`src/rtl/usb_pkg.sv`:
```
// Shared definitions for the USB IN-endpoint arbiter: FSM encoding and the
// default Ack/Error wait limit.
package usb_pkg;

    typedef enum logic [1:0] {
        ST_IDLE     = 2'd0,
        ST_SEND     = 2'd1,
        ST_WAIT_ACK = 2'd2
    } arb_state_e;

    localparam int ACK_TIMEOUT_DEFAULT = 4096;

endpackage

```
`src/rtl/usb_in_arbiter_rr_pick.sv`:
```
// Combinational round-robin finder: returns the first requester at or above
// last_i+1 (wrapping), plus a valid flag when any request is present.
module rr_pick #(
    parameter int N  = 4,
    parameter int IW = (N > 1) ? $clog2(N) : 1
) (
    input  logic [N-1:0]  req_i,
    input  logic [IW-1:0] last_i,
    output logic [IW-1:0] idx_o,
    output logic          valid_o
);

    // cand[k] is the index visited k+1 steps after the last winner
    logic [IW-1:0] cand [N];

    genvar gi;
    generate
        for (gi = 0; gi < N; gi++) begin : g_cand
            assign cand[gi] = IW'((32'(last_i) + 32'(gi) + 32'd1) % 32'(N));
        end
    endgenerate

    always_comb begin
        idx_o   = '0;
        valid_o = 1'b0;
        for (int k = N - 1; k >= 0; k--) begin
            if (req_i[cand[k]]) begin
                idx_o   = cand[k];
                valid_o = 1'b1;
            end
        end
    end

endmodule

```
`src/rtl/usb_in_arbiter.sv`:
```
// Round-robin arbiter sharing the packet engine's single IN port between
// N_REQ endpoint sources; a grant is held until Ack, isochronous end or timeout.
import usb_pkg::*;

module usb_in_arbiter #(
    parameter int N_REQ       = 4,
    parameter int ACK_TIMEOUT = ACK_TIMEOUT_DEFAULT
) (
    input  logic                       Clk,
    input  logic                       Reset,
    input  logic [8*N_REQ-1:0]         Req_Data,
    input  logic [N_REQ-1:0]           Req_Ready,
    input  logic [N_REQ-1:0]           Req_ZeroLength,
    input  logic [N_REQ-1:0]           Req_Isochronous,
    input  logic [N_REQ-1:0]           Req_Sequence,
    output logic [N_REQ-1:0]           Req_WaitRequest,
    output logic [N_REQ-1:0]           Req_Ack,
    output logic [N_REQ-1:0]           Req_Error,
    output logic [7:0]                 IN_Data,
    output logic                       IN_Ready,
    output logic                       IN_ZeroLength,
    output logic                       IN_Isochronous,
    output logic                       IN_Sequence,
    input  logic                       IN_WaitRequest,
    input  logic                       IN_Ack,
    input  logic                       Error,
    output logic [$clog2(N_REQ)-1:0]   Grant,
    output logic                       Busy,
    output logic                       Timeout
);

    localparam int GW = $clog2(N_REQ);
    localparam int TW = $clog2(ACK_TIMEOUT + 1);

    arb_state_e    state_q, state_d;
    logic [GW-1:0] grant_q, grant_d;
    logic [GW-1:0] last_q, last_d;
    logic [TW-1:0] timer_q, timer_d;
    logic          timeout_q, timeout_d;

    logic [GW-1:0] pick_idx;
    logic          pick_valid;
    logic [7:0]    req_byte [N_REQ];

    rr_pick #(
        .N  (N_REQ),
        .IW (GW)
    ) u_rr_pick (
        .req_i   (Req_Ready),
        .last_i  (last_q),
        .idx_o   (pick_idx),
        .valid_o (pick_valid)
    );

    genvar gi;
    generate
        for (gi = 0; gi < N_REQ; gi++) begin : g_src
            logic is_gnt;
            assign is_gnt              = (grant_q == GW'(gi));
            assign req_byte[gi]        = Req_Data[8*gi +: 8];
            assign Req_WaitRequest[gi] = (is_gnt && state_q == ST_SEND) ? IN_WaitRequest : 1'b1;
            // Error takes precedence: a retried packet must not also look acknowledged
            assign Req_Ack[gi]         = is_gnt && (state_q == ST_WAIT_ACK) && IN_Ack && !Error;
            assign Req_Error[gi]       = is_gnt && (state_q != ST_IDLE) && Error;
        end
    endgenerate

    assign IN_Data        = req_byte[grant_q];
    assign IN_ZeroLength  = Req_ZeroLength[grant_q];
    assign IN_Isochronous = Req_Isochronous[grant_q];
    assign IN_Sequence    = Req_Sequence[grant_q];
    assign IN_Ready       = (state_q == ST_SEND) && Req_Ready[grant_q];
    assign Grant          = grant_q;
    assign Busy           = (state_q != ST_IDLE);
    assign Timeout        = timeout_q;

    always_comb begin
        state_d   = state_q;
        grant_d   = grant_q;
        last_d    = last_q;
        timer_d   = timer_q;
        timeout_d = 1'b0;
        case (state_q)
            ST_IDLE: begin
                if (pick_valid) begin
                    grant_d = pick_idx;
                    state_d = ST_SEND;
                end
            end
            ST_SEND: begin
                if (!Req_Ready[grant_q]) begin
                    if (Req_Isochronous[grant_q]) begin
                        state_d = ST_IDLE;
                        last_d  = grant_q;
                    end else begin
                        state_d = ST_WAIT_ACK;
                        timer_d = '0;
                    end
                end
            end
            ST_WAIT_ACK: begin
                timer_d = timer_q + TW'(1);
                if (Error) begin
                    timer_d = '0;
                end else if (Req_Ready[grant_q]) begin
                    state_d = ST_SEND;
                end else if (IN_Ack) begin
                    state_d = ST_IDLE;
                    last_d  = grant_q;
                end else if (timer_q == TW'(ACK_TIMEOUT - 1)) begin
                    timeout_d = 1'b1;
                    state_d   = ST_IDLE;
                    last_d    = grant_q;
                end
            end
            default: state_d = ST_IDLE;
        endcase
    end

    // Reset leaves last at N_REQ-1 so source 0 wins the first arbitration
    always_ff @(posedge Clk or negedge Reset) begin
        if (!Reset) begin
            state_q   <= ST_IDLE;
            grant_q   <= '0;
            last_q    <= GW'(N_REQ - 1);
            timer_q   <= '0;
            timeout_q <= 1'b0;
        end else begin
            state_q   <= state_d;
            grant_q   <= grant_d;
            last_q    <= last_d;
            timer_q   <= timer_d;
            timeout_q <= timeout_d;
        end
    end

endmodule

```
`config.mk`:
```
export PLATFORM = ihp-sg13g2
export DESIGN_NAME = usb_in_arbiter
export DESIGN_NICKNAME = d
export VERILOG_FILES = /design/src/rtl/usb_pkg.sv /design/src/rtl/usb_in_arbiter_rr_pick.sv /design/src/rtl/usb_in_arbiter.sv
export SDC_FILE = /design/constraint.sdc
export NUM_CORES = 1
export LEC_CHECK = 0
export ABC_CLOCK_PERIOD_IN_PS = 2100
export CAP_MARGIN = 5
export CORE_MARGIN = 17
export CORE_UTILIZATION = 30
export DETAILED_ROUTE_END_ITERATION = 6
export DONT_BUFFER_PORTS = 1
export GPL_ROUTABILITY_DRIVEN = 0
export HOLD_SLACK_MARGIN = 0.15
export PLACE_DENSITY = 0.44
export SLEW_MARGIN = 20
export SYNTH_ARGS = -nofsm -noshare
export SYNTH_HDL_FRONTEND = slang
export SYNTH_SLANG_ARGS = --single-unit
```
`constraint.sdc`:
```
create_clock -name Clk -period 2.1 [get_ports Clk]
set_clock_uncertainty 0.05 [all_clocks]
set_input_delay 0 -clock Clk [delete_from_list [all_inputs] [get_ports Clk]]
set_output_delay 0 -clock Clk [all_outputs]
set_load 0.05 [all_outputs]
```
==> results.json, run 1 <==
{
  "status": "complete, no violations",
  "max-vdd-ir-drop_mv": 4.53,
  "grt_first_pass_wirelength_mm": 10.0,
  "maxCapViolations": 0,
  "well_tap_count": 0,
  "drtAntennaViolNets": 0,
  "avgSynthCellArea_um2": 16.0,
  "startpoint_type": "primary input",
  "cts_resized": 0,
  "overflow": 0,
  "setup_viol": 0,
  "io_pins": 81,
  "clock-sinks": 20,
  "cp_max_fo": 4,
  "cts-htree-levels": 2,
  "maxSlewHeadroom_pct": 80.8,
  "grt_setup_unrepaired": "no",
  "cts_root_buf": "buf_4",
  "dr_wl_metal4_um": 174,
  "syn2layout_area_growth_pct": 11.7,
  "dpl.cell_count": 174,
  "synth.area.top_cells": "dfrbpq_1, mux4_1, o21ai_1",
  "postSynthCellCount": 169,
  "core_area_um2": 8580,
  "synth_top_cells_by_count": "nor2_1, dfrbpq_1, o21ai_1",
  "synth.distinct_cells": 27,
  "grtUsageTotal_pct": 5.55,
  "hold_class": "in2reg",
  "yosysMostFrequentCell": "nor2_1",
  "cts_tree": "built",
  "fin_tns_setup_ps": 0,
  "tightest_slew_ps": 481,
  "via_count": 1422,
  "cts_buffers": 5,
  "max_freq_mhz": 576,
  "route.metal3.wl_mm": 2.68,
  "yosysTopAreaCell": "dfrbpq_1",
  "die_w_um": 129,
  "drive_above_1_share_pct": 4.12,
  "cp.required_ps": 2120,
  "portBuffers": 0,
  "drt-wirelength-per-cell_um": 36.1,
  "holdWs_ps": 151,
  "yosysTopAreaCellShare_pct": 36.2,
  "syn_nets": 222,
  "die_h_um": 129,
  "p_leak_nw": 361,
  "multiInputGateArea_um2": 1610,
  "grt_max_degree": 21,
  "fin_total_pwr_mw": 1.92,
  "grt_pass1_vias": 1427,
  "first_pass_iters": 4,
  "period_share_pct": 82.7,
  "ys.flop_type": "dfrbpq_1",
  "vias_per_cell": 7.33,
  "routed_wirelength_mm": 7.01,
  "die_area_um2": 16600,
  "drt_iter0_drc": 163,
  "finalNetCount": 249,
  "clk_latency_ps": 190,
  "post-route-util_pct": 35.2,
  "path_clk_slew_ps": 40,
  "fill_cells": 561,
  "initial_core_util_pct": 31.5,
  "seq_area_um2": 980,
  "ys_seq_elements": 20,
  "antennaDiodeCount": 0,
  "worstPathArrival_ps": 1760,
  "syn_area_um2": 2710,
  "rows": 24,
  "cp-end-kind": "flip-flop",
  "clock_path_buffers": 2,
  "drv_fanout": 0,
  "layout_min_cycle_time_ps": 1740,
  "drc": 0,
  "cts_setup_buffers": 0,
  "timing_hold_violations_final": 0,
  "layout.cells.non_filler": 194,
  "ys_warn_count": 1,
  "synth_seq_area_share_pct": 36.2,
  "antenna_found_initial": 0,
  "worstSetupPathType": "in2reg",
  "drv_slew": 0,
  "powerDensity_nw_per_um2": 637,
  "metal2Wirelength_mm": 4.14,
  "hpwlAfterDp_mm": 5.58
}
==> layout make-up <==
type	instances	area share, %
repair buffers	26	9.85
flip-flops and latches	20	32.4
inverters	12	2.16
clock buffers	5	2.40
multi-input cells	131	53.2
==> cells by family after synthesis <==
kind of cell / count (synthesis) / share of synthesized area (%)
AOI/OAI and AO/OA: 42 / 15.0
xor gates and xnor gates: 1 / 0.537
buffers and inverters: 18 / 4.43
DFF: 20 / 36.2
muxes: 17 / 21.0
and+or+nand+nor: 71 / 22.8
==> where the power goes <==
part           total, mW  internal [mW]  switching, mW
registers          0.695          0.620         0.0750
clock network      0.173         0.0875         0.0853
logic               1.06          0.419          0.636
total               1.92           1.13          0.796
==> per-stage QoR <==
step,cell area (um^2),worst slack [ps]
2_1_floorplan,2710,664
3_3_place_gp,2730,622
3_5_place_dp,2730,612
4_1_cts,3000,398
5_1_grt,3020,274
6_report,3020,363
==> final timing paths <==
| check | slack [ps] | to | depth (start not counted) | from |
|---|---|---|---|---|
| setup reg to reg | 410 | Grant[1] | 5 | state_q[0] |
| hold reg to reg | 240 | timer_q[10] | 2 | timer_q[10] |
| max in group asynchronous | 1280 | timer_q[10] | 3 | Reset |
| min in group asynchronous | 410 | timer_q[2] | 2 | Reset |
| hold / removal | 150 | state_q[0] | 3 | Req_Ready[0] |
| setup / recovery | 360 | Grant[1] | 7 | Req_Ready[3] |
==> cell usage in the layout (no fill, tap or decap), drive strengths merged <==
| cell type | instances |
|---|---|
| nor2 | 21 |
| dfrbpq | 20 |
| buf | 19 |
| o21ai | 18 |
| nand2 | 17 |
| a21oi | 17 |
| mux4 | 13 |
| inv | 12 |
| dlygate4sd3 | 12 |
| nor3 | 7 |
| nand2b | 6 |
| nor2b | 4 |
| nand3 | 4 |
| nand4 | 4 |
| mux2 | 4 |
| a22oi | 4 |
| nor4 | 3 |
| and2 | 2 |
| nand3b | 2 |
| a21o | 2 |
| a221oi | 1 |
| or3 | 1 |
| xnor2 | 1 |
==> routing by layer <==
layer	track usage, %	share of wire, %	vias to the layer above
Metal1	-	-	697
Metal2	14.9	59	675
Metal3	8.07	38	48
Metal4	0.0575	2.5	2
Metal5	0	0.086	-
==> critical path, stage by stage <==
cell and delay (ps):
dlygate4sd3_1 390, nor2_1 60, dlygate4sd3_1 370, a21oi_1 40, dlygate4sd3_1 400, mux2_1 120, dlygate4sd3_1 380
==> sequential cells by signal (all words and copies together), names as in the netlist <==
register and flops:
state_q 2, Grant 2, timer_q 13, Timeout 1, last_q 2
==> timing repair <==
| item | CTS | global route |
|---|---|---|
| hold endpoints to repair | 35 | 0 |
| setup endpoints to repair | 0 | 0 |
| hold buffers | 12 | 0 |
Note: power is estimated with default switching activity, not from simulation.
==> run 2: changes to the inputs <==
ABC_CLOCK_PERIOD_IN_PS = 1700   (was 2100)
clock period = 1.7 ns   (was 2.1 ns; I/O delays follow)
==> results.json, run 2 (same netlist as run 1, synthesis figures left out) <==
{
  "well_tap_count": 0,
  "grt_setup_unrepaired": "no",
  "grt_first_pass_wirelength_mm": 10.3,
  "cts_tree": "built",
  "antenna_found_initial": 0,
  "hpwlAfterDp_mm": 5.56,
  "drv_fanout": 0,
  "io_pins": 81,
  "vias_per_cell": 7.18,
  "via_count": 1450,
  "setup_viol": 0,
  "largest_register_ffs": 13,
  "initial_core_util_pct": 31.5,
  "drive_above_1_share_pct": 3.96,
  "die_h_um": 129,
  "hold_class": "in2reg",
  "max_freq_mhz": 649,
  "grt_max_degree": 21,
  "worstSetupPathType": "reg2out",
  "clk_latency_ps": 180,
  "status": "complete, no violations",
  "tightest_slew_ps": 479,
  "regMostFlops": "timer_q",
  "drtAntennaViolNets": 0,
  "overflow": 0,
  "rows": 24,
  "routed_wirelength_mm": 6.99,
  "grtUsageTotal_pct": 5.55,
  "clock_path_buffers": 2,
  "worstPathArrival_ps": 1490,
  "cp_max_fo": 8,
  "syn2layout_area_growth_pct": 13.1,
  "drt_iter0_drc": 90,
  "first_pass_iters": 4,
  "cp.required_ps": 1650,
  "cp_slowest_cell": "buf_1",
  "die_w_um": 129,
  "die_area_um2": 16600,
  "worstPathCellList": "buf_1 -> buf_1 -> mux4_1",
  "slowest_delay_ps": 390,
  "fill_cells": 568,
  "max-vdd-ir-drop_mv": 3.69,
  "post-route-util_pct": 35.7,
  "powerDensity_nw_per_um2": 768,
  "drc": 0,
  "grt_pass1_vias": 1471,
  "timing.critical_path.mode_cell": "buf_1",
  "finalNetCount": 257,
  "core_area_um2": 8580,
  "final_cell_mix": "buf_1, nor2_1, dfrbpq_1",
  "clock-sinks": 20,
  "layout_commonest_cell": "buf_1",
  "fin_tns_setup_ps": 0,
  "maxSlewHeadroom_pct": 80.9,
  "multiInputGateArea_um2": 1610,
  "period_share_pct": 90.7,
  "drt-wirelength-per-cell_um": 34.6,
  "cts_root_buf": "buf_4",
  "cts_setup_buffers": 0,
  "path_clk_slew_ps": 40,
  "timing_hold_violations_final": 0,
  "seq_area_um2": 980,
  "layout_min_cycle_time_ps": 1540,
  "portBuffers": 0,
  "drv_slew": 0,
  "cts_buffers": 5,
  "cp-end-kind": "output port",
  "cts-htree-levels": 2,
  "startpoint_type": "flip-flop",
  "fin_total_pwr_mw": 2.35,
  "antennaDiodeCount": 0,
  "p_leak_nw": 356,
  "maxCapViolations": 0,
  "cts_resized": 0
}
==> run 2: changes by cell type in the layout (fill, tap and decap cells not counted), sizes merged <==
cell / delta
dlygate4sd3: -2
buf: +10
==> run 2: power by group <==
| part | total (mW) | switching [mW] | internal, mW |
|---|---|---|---|
| Combinational | 1.28 | 0.784 | 0.492 |
| Clock | 0.212 | 0.103 | 0.108 |
| Sequential | 0.862 | 0.0956 | 0.766 |
==> run 2: routing by layer <==
metal | global-route usage (%) | routed length, um | vias up | part of all wire (%)
Metal1 | - | - | 709 | -
Metal2 | 14.3 | 4180 | 723 | 60
Metal3 | 8.56 | 2760 | 18 | 39
Metal4 | 0 | 52 | 0 | 0.74
Metal5 | 0 | 0 | - | 0
==> run 2: worst max-delay path, delay by kind of cell, from the launching register on <==
kind     cells  cell delay (ps)
flops        1              270
buf+inv      2              680
mux          1              360
==> run 2: through the flow <==
step           hold slack [ps]  worst slack, ps  instance area (um^2)  std cells
2_1_floorplan             47.0              264                  2710        169
3_3_place_gp              56.0              292                  2800        184
3_5_place_dp              58.2              263                  2800        184
4_1_cts                    159              137                  3040        199
5_1_grt                    170             79.1                  3060        202
6_report                   169              159                  3060        202
==> run 2: path summary, 6_finish.rpt <==
kind	cells after the start	startpoint	slack, ps	endpoint
setup / recovery	3	Grant[1]	160	IN_Data[6]
hold / removal	3	Req_Ready[0]	170	state_q[0]
setup reg to reg	5	timer_q[0]	230	last_q[0]
hold reg to reg	2	timer_q[12]	250	timer_q[12]
max in group asynchronous	3	Reset	830	timer_q[7]
min in group asynchronous	2	Reset	440	timer_q[10]
==> run 2: layout make-up <==
| type | instances | share of cell area [%] |
|---|---|---|
| Multi-Input combinational cell | 131 | 52.5 |
| Sequential cell | 20 | 32.0 |
| Timing Repair Buffer | 34 | 11.0 |
| Clock buffer | 5 | 2.37 |
| Inverter | 12 | 2.13 |
==> run 2: what timing repair did <==
item	CTS	global route
hold buffers	10	0
setup endpoints to repair	0	0
endpoints found under the hold margin	37	0
==> run 3: changes to the inputs <==
CORE_ASPECT_RATIO = 0.8   (was default)
==> results.json, run 3 (same netlist as run 1, synthesis figures left out) <==
{
  "cts-htree-levels": 2,
  "metal2Wirelength_mm": 3.09,
  "post-route-util_pct": 37.1,
  "drv_fanout": 0,
  "drtAntennaViolNets": 0,
  "grtUsageTotal_pct": 5.37,
  "setup_viol": 0,
  "cp-end-kind": "flip-flop",
  "largest_register_ffs": 13,
  "portBuffers": 0,
  "cts_tree": "built",
  "core_area_um2": 8380,
  "grt_max_degree": 21,
  "path_clk_slew_ps": 40,
  "drv_slew": 0,
  "well_tap_count": 0,
  "antennaDiodeCount": 0,
  "drt-wirelength-per-cell_um": 32.6,
  "via_count": 1397,
  "vias_per_cell": 6.81,
  "antenna_found_initial": 0,
  "timing.critical_path.mode_cell": "dlygate4sd3_1",
  "grt_first_pass_wirelength_mm": 9.97,
  "startpoint_type": "flip-flop",
  "worstPathCellList": "nor2b_1 -> a21o_1 -> a22oi_1 -> o21ai_1 -> dlygate4sd3_1 -> mux2_1 -> dlygate4sd3_1",
  "final_cell_mix": "buf_1, nor2_1, dfrbpq_1",
  "finalNetCount": 260,
  "drc": 0,
  "die_h_um": 119,
  "clock_path_buffers": 2,
  "rows": 21,
  "first_pass_iters": 4,
  "worstPathArrival_ps": 1630,
  "cts_buffers": 5,
  "overflow": 0,
  "clock-sinks": 20,
  "initial_core_util_pct": 32.3,
  "hpwlAfterDp_mm": 5.28,
  "period_share_pct": 94.7,
  "max_freq_mhz": 621,
  "drt_iter0_drc": 53,
  "powerDensity_nw_per_um2": 765,
  "cts_setup_buffers": 0,
  "maxSlewHeadroom_pct": 85.6,
  "maxCapViolations": 0,
  "regMostFlops": "timer_q",
  "grt_pass1_vias": 1437,
  "die_w_um": 140,
  "grt_setup_unrepaired": "no",
  "die_area_um2": 16700,
  "layout_min_cycle_time_ps": 1610,
  "layout_commonest_cell": "buf_1",
  "cp_slowest_cell": "dlygate4sd3_1",
  "slowest_delay_ps": 390,
  "cp.required_ps": 1720,
  "route.metal3.wl_mm": 3.50,
  "io_pins": 81,
  "tightest_slew_ps": 360,
  "routed_wirelength_mm": 6.68,
  "drive_above_1_share_pct": 5.85,
  "hold_class": "in2reg",
  "timing_hold_violations_final": 0,
  "fin_tns_setup_ps": 0,
  "syn2layout_area_growth_pct": 14.9,
  "cp_max_fo": 7,
  "max-vdd-ir-drop_mv": 8.10,
  "cts_root_buf": "buf_4",
  "dr_wl_metal4_um": 88,
  "clk_latency_ps": 190,
  "worstSetupPathType": "reg2reg",
  "p_leak_nw": 343,
  "status": "complete, no violations"
}
run 3: cell count changes in the layout (fill, tap and decap cells not counted):
cell	delta
buf_2	+3
dfrbpq_2	+1
dlygate4sd3_1	+2
dfrbpq_1	-1
buf_1	-2
run 3: area by class of cell:
| type | instances | area [um^2] |
|---|---|---|
| fillers | 534 | 5270 |
| repair buffers | 37 | 383 |
| multi-input cells | 131 | 1610 |
| clock buffers | 5 | 72.6 |
| flip-flops and latches | 20 | 982 |
| inverters | 12 | 65.3 |
run 3: through the flow:
step / hold WS [ps] / std cells / setup slack, ps / power (mW) / cell area (um^2)
3_5_place_dp: 59.6 / 185 / 342 / 2.10 / 2810
3_3_place_gp: 58.1 / 185 / 340 / 2.09 / 2810
2_1_floorplan: 47.0 / 169 / 264 / 1.92 / 2710
6_report: 150 / 205 / 90.9 / 2.38 / 3110
5_1_grt: 188 / 205 / 3.10 / 2.49 / 3110
4_1_cts: 154 / 202 / 61.5 / 2.37 / 3080
run 3: timing repair:
action	CTS	global route
hold buffers	12	0
hold endpoints to repair	33	0
setup endpoints to repair	0	2
resized for setup	0	2
run 3: worst max-delay path, delay by kind of cell, from the launching register on:
family	cells	cell delay (ps)
buffers and inverters	2	780
AOI/OAI and AO/OA	3	260
DFF	1	230
muxes	1	120
and+or+nand+nor	1	60
run 3: report_power, final:
part | internal [mW] | switching, mW
clock | 0.108 | 0.105
sequential | 0.769 | 0.0824
combinational | 0.518 | 0.795
total | 1.40 | 0.983
run 3: per-layer routing:
layer   GRT usage (%)  vias to the layer above  part of all wire [%]
Metal1              -                      716                     -
Metal2           12.0                      663                    46
Metal3           9.67                       18                    52
Metal4              0                        0                   1.3
Metal5              0                        -                     0
run 3: final timing paths:
kind	from	endpoint	slack, ps	cells after the start
max	last_q[1]	Grant[0]	90	7
min	Req_Ready[3]	Grant[1]	150	4
max reg2reg	last_q[1]	Grant[0]	90	7
min reg2reg	timer_q[12]	timer_q[12]	240	2
max in group asynchronous	Reset	timer_q[1]	860	3
min in group asynchronous	Reset	timer_q[9]	420	2
